==> config.mk <==
export PLATFORM = ihp-sg13g2
export DESIGN_NAME = fetch_pc_unit
export DESIGN_NICKNAME = d
export VERILOG_FILES = /design/src/rtl/cpu_defs.sv /design/src/rtl/fetch_pc_unit_next_pc_calc.sv /design/src/rtl/fetch_pc_unit.sv
export SDC_FILE = /design/constraint.sdc
export NUM_CORES = 1
export LEC_CHECK = 0
export BUFFER_PORTS_ARGS = -buffer_cell sg13g2_buf_4
export CORE_MARGIN = 35
export CORE_UTILIZATION = 25
export DETAILED_ROUTE_END_ITERATION = 7
export PLACE_DENSITY = 0.41
export SLEW_MARGIN = 20
export SYNTH_ARGS = -nofsm -noshare
export SYNTH_HDL_FRONTEND = slang
export SYNTH_SLANG_ARGS = --single-unit
==> constraint.sdc <==
create_clock -name clk -period 1.65 [get_ports clk]
set_input_delay 0.0825 -clock clk [delete_from_list [all_inputs] [get_ports clk]]
set_output_delay 0.0825 -clock clk [all_outputs]
set_load 0.01 [all_outputs]
==> src/rtl/cpu_defs.sv <==
// Shared fetch/decode definitions: address width, fetch FSM states, decoder opcodes.
package cpu_defs;
  localparam int ADDR_W     = 7;
  localparam int WORD_BYTES = 4;

  typedef enum logic [1:0] {
    FS_BOOT = 2'd0,
    FS_RUN  = 2'd1,
    FS_HALT = 2'd2
  } fetch_state_e;

  localparam logic [5:0] OP_J   = 6'h02;
  localparam logic [5:0] OP_BEQ = 6'h04;
endpackage

==> src/rtl/fetch_pc_unit_next_pc_calc.sv <==
// Next-PC selection for fetch: jump > branch > sequential; flags redirects that target the current PC.
// Latency: purely combinational; backpressure: none (stall is applied by the caller).
module next_pc_calc
  import cpu_defs::*;
#(
  parameter int ADDR_W = cpu_defs::ADDR_W
) (
  input  logic [ADDR_W-1:0] pc,
  input  logic [ADDR_W-1:0] pc_plus4,
  input  logic              branch_taken,
  input  logic [15:0]       branch_offset,
  input  logic              jump,
  input  logic [25:0]       jump_target,
  output logic [ADDR_W-1:0] next_pc,
  output logic              self_loop
);
  logic [ADDR_W-1:0] jump_addr;
  logic [ADDR_W-1:0] branch_addr;
  logic [ADDR_W-1:0] redirect_addr;

  // Sign bits above ADDR_W cannot affect a mod-2^ADDR_W sum, so only the low offset bits are kept.
  assign jump_addr     = {jump_target[ADDR_W-3:0], 2'b00};
  assign branch_addr   = pc_plus4 + {branch_offset[ADDR_W-3:0], 2'b00};
  assign redirect_addr = jump ? jump_addr : branch_addr;

  always_comb begin
    next_pc   = pc_plus4;
    self_loop = 1'b0;
    if (jump || branch_taken) begin
      next_pc   = redirect_addr;
      self_loop = (redirect_addr == pc);
    end
  end
endmodule

==> src/rtl/fetch_pc_unit.sv <==
// Program counter and fetch sequencer feeding instruction_memory, with boot delay, halt detect, retire count.
// Latency: redirects visible on read_addr the cycle after sampling; backpressure: stall freezes PC and count.
module fetch_pc_unit
  import cpu_defs::*;
#(
  parameter int                ADDR_W   = cpu_defs::ADDR_W,
  parameter int                CNT_W    = 16,
  parameter logic [ADDR_W-1:0] RESET_PC = '0
) (
  input  logic              clk,
  input  logic              reset,
  input  logic              stall,
  input  logic              branch_taken,
  input  logic [15:0]       branch_offset,
  input  logic              jump,
  input  logic [25:0]       jump_target,
  output logic [ADDR_W-1:0] read_addr,
  output logic [ADDR_W-1:0] pc_plus4,
  output logic              fetch_valid,
  output logic              halted,
  output logic [CNT_W-1:0]  retired_count
);
  localparam logic [ADDR_W-1:0] LAST_PC = {{(ADDR_W-2){1'b1}}, 2'b00};

  fetch_state_e      state, state_d;
  logic [ADDR_W-1:0] pc_d;
  logic [CNT_W-1:0]  cnt_d;
  logic [ADDR_W-1:0] next_pc;
  logic              self_loop;
  logic              seq_wrap;

  assign pc_plus4    = read_addr + ADDR_W'(WORD_BYTES);
  assign fetch_valid = (state == FS_RUN);
  assign halted      = (state == FS_HALT);
  assign seq_wrap    = !jump && !branch_taken && (read_addr == LAST_PC);

  next_pc_calc #(.ADDR_W(ADDR_W)) u_next_pc (
    .pc            (read_addr),
    .pc_plus4      (pc_plus4),
    .branch_taken  (branch_taken),
    .branch_offset (branch_offset),
    .jump          (jump),
    .jump_target   (jump_target),
    .next_pc       (next_pc),
    .self_loop     (self_loop)
  );

  always_ff @(posedge clk) begin
    if (reset) begin
      state         <= FS_BOOT;
      read_addr     <= RESET_PC;
      retired_count <= '0;
    end else begin
      state         <= state_d;
      read_addr     <= pc_d;
      retired_count <= cnt_d;
    end
  end

  always_comb begin
    state_d = state;
    pc_d    = read_addr;
    cnt_d   = retired_count;
    case (state)
      FS_BOOT: state_d = FS_RUN;
      FS_RUN: begin
        if (!stall) begin
          cnt_d = (retired_count == '1) ? retired_count : retired_count + CNT_W'(1);
          // The halting instruction retires, but the PC stays on it.
          if (self_loop || seq_wrap) begin
            state_d = FS_HALT;
          end else begin
            pc_d = next_pc;
          end
        end
      end
      FS_HALT: state_d = FS_HALT;
      default: state_d = FS_BOOT;
    endcase
  end
endmodule
==> results of run 1 <==
[power breakdown]
part | total [W] | switching [W] | internal, W
logic | 0.000196 | 0.000101 | 0.0000949
registers | 0.000837 | 0.00000723 | 0.000830
clock network | 0.000260 | 0.000141 | 0.000118
total | 0.00129 | 0.000249 | 0.00104
[flip-flops by register name, summed over array words and instances, names as in the netlist]
signal and cells:
retired_count 16, read_addr 7, state 2
[what timing repair did]
action	4_1_cts	5_1_grt
setup buffers	7	3
pin swaps	5	8
gates resized for setup	4	7
setup endpoints to repair	7	11
[layout by cell type (no fill, tap or decap), types with 12 or more instances in the layout]
cell and count:
xor2_1 14, nand2b_1 12, xnor2_1 12, tiehi 25, dfrbpq_1 22, inv_1 15
buf_4 53, nor2_1 31, buf_1 40, nand2_1 17
[critical path, cell delays in order (launching register included)]
cell      delay, ns
dfrbpq_2       0.22
and3_2         0.18
buf_1          0.09
mux2_2         0.18
a21o_1         0.11
a221oi_1       0.14
nor3_2         0.08
a221oi_1       0.19
buf_4          0.18
a21oi_2        0.06
a21o_1         0.10
[metal layers]
layer   routed length [um]  vias to the layer above
Metal1                   -                      969
Metal2                4360                      723
Metal3                3560                        4
Metal4                  11                        0
Metal5                   0                        -
[worst paths after layout]
path / from / end / slack [ns]
worst max-delay path: read_addr[4] / read_addr[3] / -0.004
worst min-delay path: reset / read_addr[4] / 0.03
worst max register to register: read_addr[4] / read_addr[3] / -0.004
worst min register to register: read_addr[1] / read_addr[1] / 0.31
[cell families after synthesis]
group,after synthesis
AND/OR/NAND/NOR,109
AO/OA/AOI/OAI,36
XOR/XNOR,26
flip-flops,25
buffers and inverters,24
multiplexers,3
other,1
[stage by stage]
step	area, um2	total power (W)
finish	4390	0.00129
global route	4390	0.00135
CTS	4340	0.00131
detailed placement	4190	0.00104
floorplan	3410	0.000959
global placement	4190	0.00104
[area by class of cell]
type / instances / area [um2]
Timing Repair Buffer: 90 / 1010
Clock inverter: 3 / 16.3
Inverter: 12 / 65.3
Sequential cell: 25 / 1230
Multi-Input combinational cell: 174 / 1820
Fill cell: 858 / 8030
Clock buffer: 5 / 72.6
Tie cell: 25 / 181
==> flow_metrics.py, run 1 <==
metrics = {
    "run_status": {
        "status": "complete, but fails checks",
        "violations": "negative setup slack",
    },
    "synthesis": {
        "synth.mux.area_fraction": 0.0179,
        "synthTopCellsByArea": "dfrbpq_1 38%, nor2_1 7.0%, xor2_1 6.3%",
        "ys.flop_type": "dfrbpq_1",
        "yosysMostFrequentCell": "nor2_1",
        "yosysSeqAreaShare": 0.379,
        "synth_comb_area_leader": "simple AND/OR/NAND/NOR gates",
        "ys_warn_count": 1,
        "synth_simple_gate_area_frac": 0.292,
        "syn_area_um2": 3240,
        "yosysUniqueCellTypes": 31,
        "synth_top_area_frac": 0.379,
        "synth_commonest_cells": "31 x nor2_1, 25 x dfrbpq_1, 18 x nand2_1",
        "synth_xor_area_frac": 0.117,
        "avgSynthCellArea_um2": 14.4,
        "synth_cells": 224,
        "synth-compound-area-share": 0.123,
        "netlist.top_cell.by_area": "dfrbpq_1",
        "synth-seq-cells": 25,
    },
    "timing": {
        "fin_crit_sh": 1.00,
        "drv_fanout": 0,
        "rsz0062_at_grt": "yes",
        "setup_viol": 2,
        "whs_ns": 0.0292,
        "drv_slew": 0,
        "period_minus_slack_ns": 1.65,
        "setup_tns_ns": -0.00392,
        "setup_ws_ns": -0.00377,
        "skew_ns": 0.00603,
        "max_clock_freq_mhz": 605,
        "worst_slew_pin_slew_ns": 0.243,
        "hold_violations": 0,
        "max-slew-margin-rel": 0.903,
    },
    "clock_network": {
        "clkTransAtPathRegs_ns": 0.05,
        "cts_htree_levels": 2,
        "clock_latency_ns": 0.20,
        "cts_buffers": 5,
        "clk_path_buf_depth": 2,
        "clock_sinks": 25,
        "ctsHoldBuffers": 0,
        "cts_tree": "done",
        "cts-root-buf": "buf_4",
    },
    "run": {
        "maxCapViolations": 0,
    },
    "layout": {
        "final_cells": 334,
        "area_delta_synth_final_pct": 35.8,
        "final_nets": 380,
        "final_util": 0.354,
        "drive_gt1_frac": 0.216,
        "n_antenna_cell": 0,
    },
    "setup_path": {
        "path_max_fanout": 8,
        "cp-start-kind": "flop",
        "worst_setup_path_end_kind": "flop",
        "cp.arrival_ns": 1.74,
        "reg2reg_depth": 10,
        "critical_path_class": "reg -> reg",
        "cp.required_ns": 1.73,
    },
    "placed_design": {
        "place_congestion": 0.493,
        "dp_hpwl_mm": 6.57,
        "pre_cts_ws_ns": -0.0715,
        "dp.cells": 317,
        "port_buffers": 46,
    },
    "floorplan": {
        "pin_count": 79,
        "initial_core_util": 0.261,
        "die_x_um": 184,
        "num_rows": 29,
        "design.core.area_um2": 12400,
        "die-area_um2": 33800,
        "tap_cells": 0,
        "fp.dieH_um": 184,
    },
    "detailed_routing": {
        "wl_mm": 7.93,
        "drtPass1Iterations": 4,
        "wire_per_inst_um": 23.7,
        "via_count": 1696,
        "drt_iter0_markers": 44,
        "avgViaCountPerCell": 5.08,
        "ant_nets": 0,
        "post-route-drc-count": 0,
    },
    "global_route": {
        "grt_max_degree": 9,
        "grt_pass1_vias": 1820,
        "grt_util_metal3": 0.0518,
        "grt_use_metal2": 0.0765,
        "use_metal4": 0,
        "antenna_found_initial": 0,
        "grt_pass1_wl_mm": 11.9,
        "grt-busiest-layer": "Metal2",
        "gr-total-overflow": 0,
        "grt_usage": 0.0315,
    },
    "power_and_ir_drop": {
        "ir_worst_vdd_uv": 2620,
        "p_per_area_nw_per_um2": 294,
        "leakagePower_nw": 513,
    },
    "worst_hold_path": {
        "hold_depth": 2,
        "hp-class": "in -> reg",
    },
}
(Power assumes the default switching activity.)
==> run 2: changes to the inputs <==
SYNTH_HIERARCHICAL = 1   (was unset)
==> flow_metrics.py, run 2 <==
metrics = {
    "timing": {
        "drv_slew": 0,
        "rsz0062_at_grt": "yes",
        "worst_slew_pin_slew_ns": 0.323,
        "fin_crit_sh": 1.08,
        "drv_fanout": 0,
        "skew_ns": 0.00590,
        "period_minus_slack_ns": 1.78,
        "max_clock_freq_mhz": 562,
        "hold_violations": 0,
        "max-slew-margin-rel": 0.871,
        "setup_ws_ns": -0.130,
        "setup_viol": 9,
    },
    "synthesis": {
        "yosysSeqAreaShare": 0.345,
        "ys_warn_count": 4,
        "ys.flop_type": "dfrbpq_1",
        "synth_top_area_frac": 0.345,
        "synth_commonest_cells": "27 x nor2b_1, 25 x dfrbpq_1, 25 x nor2_1",
        "yosysMostFrequentCell": "nor2b_1",
        "yosysUniqueCellTypes": 33,
        "netlist.top_cell.by_area": "dfrbpq_1",
        "syn_area_um2": 3550,
        "synth-seq-cells": 25,
        "synth_cells": 246,
        "synthTopCellsByArea": "dfrbpq_1 34%, mux2_1 7.7%, xnor2_1 7.4%",
        "avgSynthCellArea_um2": 14.4,
    },
    "setup_path": {
        "cp-start-kind": "flop",
        "path_cells": "inv_1 -> a21o_1 -> a221oi_1 -> buf_2 -> mux4_1 -> nor2_2 -> xor2_1 -> nor4_2 -> nor4_2 -> buf_2 -> mux2_1",
        "cp.arrival_ns": 1.86,
        "critical_path_class": "reg -> reg",
        "critPathBufInv": 3,
        "cpMaxStageDelayCell": "dfrbpq_2",
        "path_max_fanout": 6,
        "cp.required_ns": 1.73,
        "worst_setup_path_end_kind": "flop",
        "crit_family": "multiplexers",
        "critPathMaxStageDelay_ns": 0.23,
    },
    "layout": {
        "area_delta_synth_final_pct": 34.3,
        "layout_common_cells": "51 x buf_4, 41 x buf_1, 27 x nor2b_1, 25 x tiehi, 24 x nor2_1",
        "final_util": 0.353,
        "final_cells": 361,
        "largest_reg_flops": 16,
        "final_common_cell": "buf_4",
        "reg_top3": "retired_count x16, read_addr x7, state x2",
        "drive_gt1_frac": 0.197,
        "top_register": "retired_count",
        "postLayoutCellArea_um2": 4770,
        "final_nets": 407,
        "n_antenna_cell": 0,
    },
    "detailed_routing": {
        "ant_nets": 0,
        "post-route-drc-count": 0,
        "via_count": 1881,
        "drt_iter0_markers": 77,
        "wl_mm": 8.60,
        "drtPass1Iterations": 4,
        "wire_per_inst_um": 23.8,
        "avgViaCountPerCell": 5.21,
    },
    "clock_network": {
        "clock_sinks": 25,
        "cts-root-buf": "buf_4",
        "cts_tree": "done",
        "clkTransAtPathRegs_ns": 0.05,
        "cts_buffers": 5,
        "cts_htree_levels": 2,
        "clock_latency_ns": 0.20,
        "clk_path_buf_depth": 2,
    },
    "global_route": {
        "grt_usage": 0.0327,
        "gr-total-overflow": 0,
        "grt_pass1_wl_mm": 13.4,
        "antenna_found_initial": 0,
        "grt_max_degree": 9,
        "grt_pass1_vias": 2018,
    },
    "floorplan": {
        "pin_count": 79,
        "initial_core_util": 0.263,
        "fp.dieH_um": 189,
        "design.core.area_um2": 13500,
        "num_rows": 30,
        "tap_cells": 0,
        "die-area_um2": 35800,
        "die_x_um": 189,
    },
    "placed_design": {
        "place_area_um2": 4630,
        "dp_hpwl_mm": 7.39,
        "dp.cells": 348,
        "place_congestion": 0.482,
        "port_buffers": 46,
        "pre_cts_ws_ns": -0.204,
    },
    "power_and_ir_drop": {
        "ir_worst_vdd_uv": 2290,
        "p_per_area_nw_per_um2": 288,
        "leakagePower_nw": 563,
    },
    "worst_hold_path": {
        "hp-class": "in -> reg",
    },
    "run_status": {
        "status": "complete, but fails checks",
        "violations": "negative setup slack",
    },
    "run": {
        "maxCapViolations": 0,
    },
}
run 2: where the power goes:
group          switching (W)  internal, W  total, W
logic               0.000127     0.000143  0.000271
registers         0.00000929     0.000831  0.000841
clock network       0.000142     0.000118  0.000260
run 2: worst paths after layout:
path                                    from               end  slack (ns)  cells after the start
worst max-delay path            read_addr[2]      read_addr[4]       -0.13                     11
worst min-delay path                   reset  retired_count[9]        0.15                      3
worst max register to register  read_addr[2]      read_addr[4]       -0.13                     11
worst min register to register      state[1]          state[0]        0.33                      2
run 2: kinds of logic after synthesis:
family / after synthesis / share of synthesized area
mux: 16 / 0.0874
flops: 25 / 0.345
buf+inv: 25 / 0.0506
xor+xnor: 22 / 0.0899
other cells: 1 / 0.00204
compound gates: 37 / 0.101
simple gates: 120 / 0.324
run 2: area by class of cell:
| type | count | area (um2) |
|---|---|---|
| multi-input combinational | 195 | 2150 |
| fill | 919 | 8730 |
| sequential | 25 | 1230 |
| clock inverter | 3 | 16.3 |
| timing repair buffer | 94 | 1040 |
| tie | 25 | 181 |
| inverter | 14 | 81.6 |
| clock buffer | 5 | 72.6 |
run 2: what timing repair did:
| action | CTS | global route |
|---|---|---|
| endpoints found under the hold margin | 0 | 0 |
| pin swaps | 6 | 2 |
| endpoints found under the setup margin | 9 | 9 |
| hold buffers | 0 | 0 |
| setup buffers | 5 | 0 |
| gates resized for setup | 3 | 0 |
run 2: layer usage:
layer	wire, um	vias to the layer above	track usage
Metal5	0	-	0
Metal4	52	0	0
Metal1	-	1073	-
Metal3	3850	9	0.0561
Metal2	4690	799	0.0768
run 2: through the flow:
stage | TNS, ns | hold WS [ns] | total power [W]
after floorplan | -2.70 | 0.235 | 0.00101
after global placement | -1.21 | 0.322 | 0.00112
after detailed placement | -1.68 | 0.324 | 0.00112
after CTS | -1.17 | 0.141 | 0.00139
after global routing | -2.27 | 0.141 | 0.00144
final | -0.969 | 0.149 | 0.00137
run 2: worst min-delay path: stages:
cell and delay, ns:
buf_4 0.09, nor2_1 0.04, mux2_1 0.10
==> run 3: changes to the inputs <==
ABC_AREA = 1   (was unset)
PLACE_DENSITY = 0.42   (was 0.41)
==> flow_metrics.py, run 3 <==
metrics = {
    "synthesis": {
        "synth_commonest_cells": "38 x nand2_1, 28 x inv_1, 25 x a21oi_1, 25 x dfrbpq_1, 22 x nor2_1",
        "synth-seq-cells": 25,
        "syn_area_um2": 3150,
        "ys_warn_count": 4,
        "synth_top_area_frac": 0.389,
        "yosysSeqAreaShare": 0.389,
        "ys.flop_type": "dfrbpq_1",
        "synthTopCellsByArea": "dfrbpq_1 39%, nand2_1 8.8%, a21oi_1 7.2%",
        "yosysUniqueCellTypes": 30,
        "avgSynthCellArea_um2": 13.2,
        "yosysMostFrequentCell": "nand2_1",
        "netlist.top_cell.by_area": "dfrbpq_1",
        "synth_cells": 239,
    },
    "power_and_ir_drop": {
        "ir_worst_vdd_uv": 8170,
        "leakagePower_nw": 476,
        "p_per_area_nw_per_um2": 326,
        "comb_power_share": 0.215,
        "p_clk_frac": 0.182,
        "seqPwrFrac": 0.603,
        "p_int_w": 0.00112,
        "switching_share": 0.221,
        "p_switching_w": 0.000318,
    },
    "setup_path": {
        "r2r-start": "read_addr[4]",
        "worst_setup_path_end_kind": "flop",
        "cp-start-kind": "flop",
        "cpMaxStageDelayCell": "dfrbpq_2",
        "rrSetupSlack_ns": -0.06,
        "path_max_fanout": 8,
        "critical_path_class": "reg -> reg",
        "critPathMaxStageDelay_ns": 0.19,
        "r2r_end": "read_addr[4]",
        "cp.required_ns": 1.72,
        "cp.arrival_ns": 1.78,
        "reg2reg_depth": 17,
        "path_cells": "buf_1 -> a21oi_1 -> nor2b_2 -> xor2_1 -> nand2_2 -> buf_1 -> nand2_1 -> o21ai_1 -> xor2_1 -> nor2_2 -> nand2_2 -> a21oi_2 -> nor3_2 -> nand2b_1 -> buf_4 -> buf_2 -> a21oi_1",
    },
    "run_status": {
        "status": "complete, but fails checks",
        "violations": "negative setup slack",
    },
    "global_route": {
        "grt_pass1_vias": 1813,
        "grt_pass1_wl_mm": 11.7,
        "grt_max_degree": 9,
        "antenna_found_initial": 0,
        "grt_usage": 0.0312,
        "gr-total-overflow": 0,
    },
    "detailed_routing": {
        "post-route-drc-count": 0,
        "ant_nets": 0,
        "wire_per_inst_um": 21.3,
        "wl_mm": 7.56,
        "avgViaCountPerCell": 4.68,
        "drt_iter0_markers": 48,
        "via_count": 1662,
        "drtPass1Iterations": 4,
    },
    "timing": {
        "setup_viol": 7,
        "max_clock_freq_mhz": 586,
        "worst_slew_pin_slew_ns": 0.187,
        "period_minus_slack_ns": 1.71,
        "skew_ns": 0.0101,
        "drv_fanout": 0,
        "setup_ws_ns": -0.0555,
        "rsz0062_at_grt": "yes",
        "fin_crit_sh": 1.03,
        "hold_violations": 0,
        "drv_slew": 0,
        "whs_ns": 0.0717,
        "max-slew-margin-rel": 0.925,
    },
    "worst_hold_path": {
        "hp-class": "in -> reg",
        "min_to": "retired_count[9]",
        "hold_depth": 4,
        "min_from": "reset",
    },
    "floorplan": {
        "num_rows": 28,
        "tap_cells": 0,
        "pin_count": 79,
        "die-area_um2": 33200,
        "fp.dieH_um": 182,
        "die_x_um": 182,
        "design.core.area_um2": 11800,
        "initial_core_util": 0.266,
    },
    "clock_network": {
        "clock_latency_ns": 0.20,
        "cts-root-buf": "buf_4",
        "cts_tree": "done",
        "clock_sinks": 25,
        "clkTransAtPathRegs_ns": 0.06,
        "ctsHoldBuffers": 0,
        "cts_htree_levels": 2,
        "clk_path_buf_depth": 2,
        "cts_buffers": 5,
    },
    "layout": {
        "multi_input_area_um2": 1690,
        "final_nets": 401,
        "largest_reg_flops": 16,
        "regArea_um2": 1230,
        "top_register": "retired_count",
        "drive_gt1_frac": 0.270,
        "nFillCells": 820,
        "layout_common_cells": "55 x buf_4, 35 x buf_1, 34 x nand2_1, 30 x inv_1",
        "reg_top3": "retired_count x16, read_addr x7, state x2",
        "final_cells": 355,
        "final_common_cell": "buf_4",
        "area_delta_synth_final_pct": 40.3,
        "n_antenna_cell": 0,
    },
    "placed_design": {
        "dp.cells": 337,
        "dp_hpwl_mm": 6.32,
        "place_congestion": 0.486,
        "port_buffers": 46,
    },
    "run": {
        "maxCapViolations": 0,
    },
}
[run 3: changes by cell type in the layout (fill, tap and decap cells not counted), moves of 7 or more]
cell,before,now
xnor2_1,18,11
mux2_1,15,3
nand2_1,10,34
a21oi_1,17,25
inv_1,16,30
nor2b_1,27,5
nor3_1,11,4
nand2_2,1,14
[run 3: repair_timing]
action	in CTS	in global routing
resized for setup	3	8
setup endpoints to repair	7	25
setup buffers	4	8
pin swaps	3	7
[run 3: worst max path at each step]
| stage | cells past startpoint | from | endpoint |
|---|---|---|---|
| after floorplan | 17 | read_addr[3] | read_addr[2] |
| after global placement | 17 | read_addr[3] | read_addr[4] |
| after detailed placement | 18 | read_addr[3] | read_addr[4] |
| after CTS | 16 | read_addr[2] | read_addr[4] |
| after global routing | 16 | read_addr[2] | read_addr[3] |
| final | 17 | read_addr[4] | read_addr[4] |
[run 3: area by class of cell]
class                   instances  area share
clock buffers                   5      0.0164
clock inverters                 3     0.00369
inverters                      31      0.0406
multi-input cells             174       0.383
flip-flops and latches         25       0.279
tie cells                      25      0.0411
repair buffers                 92       0.236
[run 3: per-layer routing]
layer   part of all wire  routed length [um]  GRT usage  up-vias
Metal5                 0                   0          0        -
Metal4            0.0032                  24          0        0
Metal3              0.48                3590     0.0555        6
Metal2              0.52                3940     0.0708      661
Metal1                 -                   -          -      995
[run 3: critical path: cells and delay by family, from the launching register on]
| kind | cells | cell delay, ns |
|---|---|---|
| AOI/OAI and AO/OA | 4 | 0.32 |
| xor gates and xnor gates | 2 | 0.26 |
| DFF | 1 | 0.19 |
| buffers and inverters | 4 | 0.37 |
| and+or+nand+nor | 7 | 0.43 |
[run 3: logic make-up after synthesis]
group,Yosys count,share of synthesized area
multiplexers,4,0.0236
buffers and inverters,39,0.0829
flip-flops,25,0.389
XOR/XNOR,16,0.0737
AO/OA/AOI/OAI,38,0.111
other,1,0.00230
AND/OR/NAND/NOR,116,0.317
[run 3: through the flow]
step | TNS [ns] | cell area (um2) | utilization | total power (W) | setup WS, ns
3_3_place_gp | -0.234 | 4210 | 0.356 | 0.00118 | -0.0508
4_1_cts | -0.225 | 4330 | 0.366 | 0.00145 | -0.0436
5_1_grt | -1.93 | 4420 | 0.373 | 0.00152 | -0.250
6_report | -0.337 | 4420 | 0.373 | 0.00144 | -0.0555
3_5_place_dp | -0.294 | 4210 | 0.356 | 0.00118 | -0.0543
2_1_floorplan | -0.279 | 3360 | - | 0.00104 | -0.0737
[run 3: power by group through the flow]
stage / combinational [W] / clock, W / sequential, W
global route: 0.000351 / 0.000300 / 0.000868
global placement: 0.000302 / 0 / 0.000880
CTS: 0.000309 / 0.000273 / 0.000867
floorplan: 0.000162 / 0 / 0.000883
detailed placement: 0.000303 / 0 / 0.000880
finish: 0.000310 / 0.000262 / 0.000867
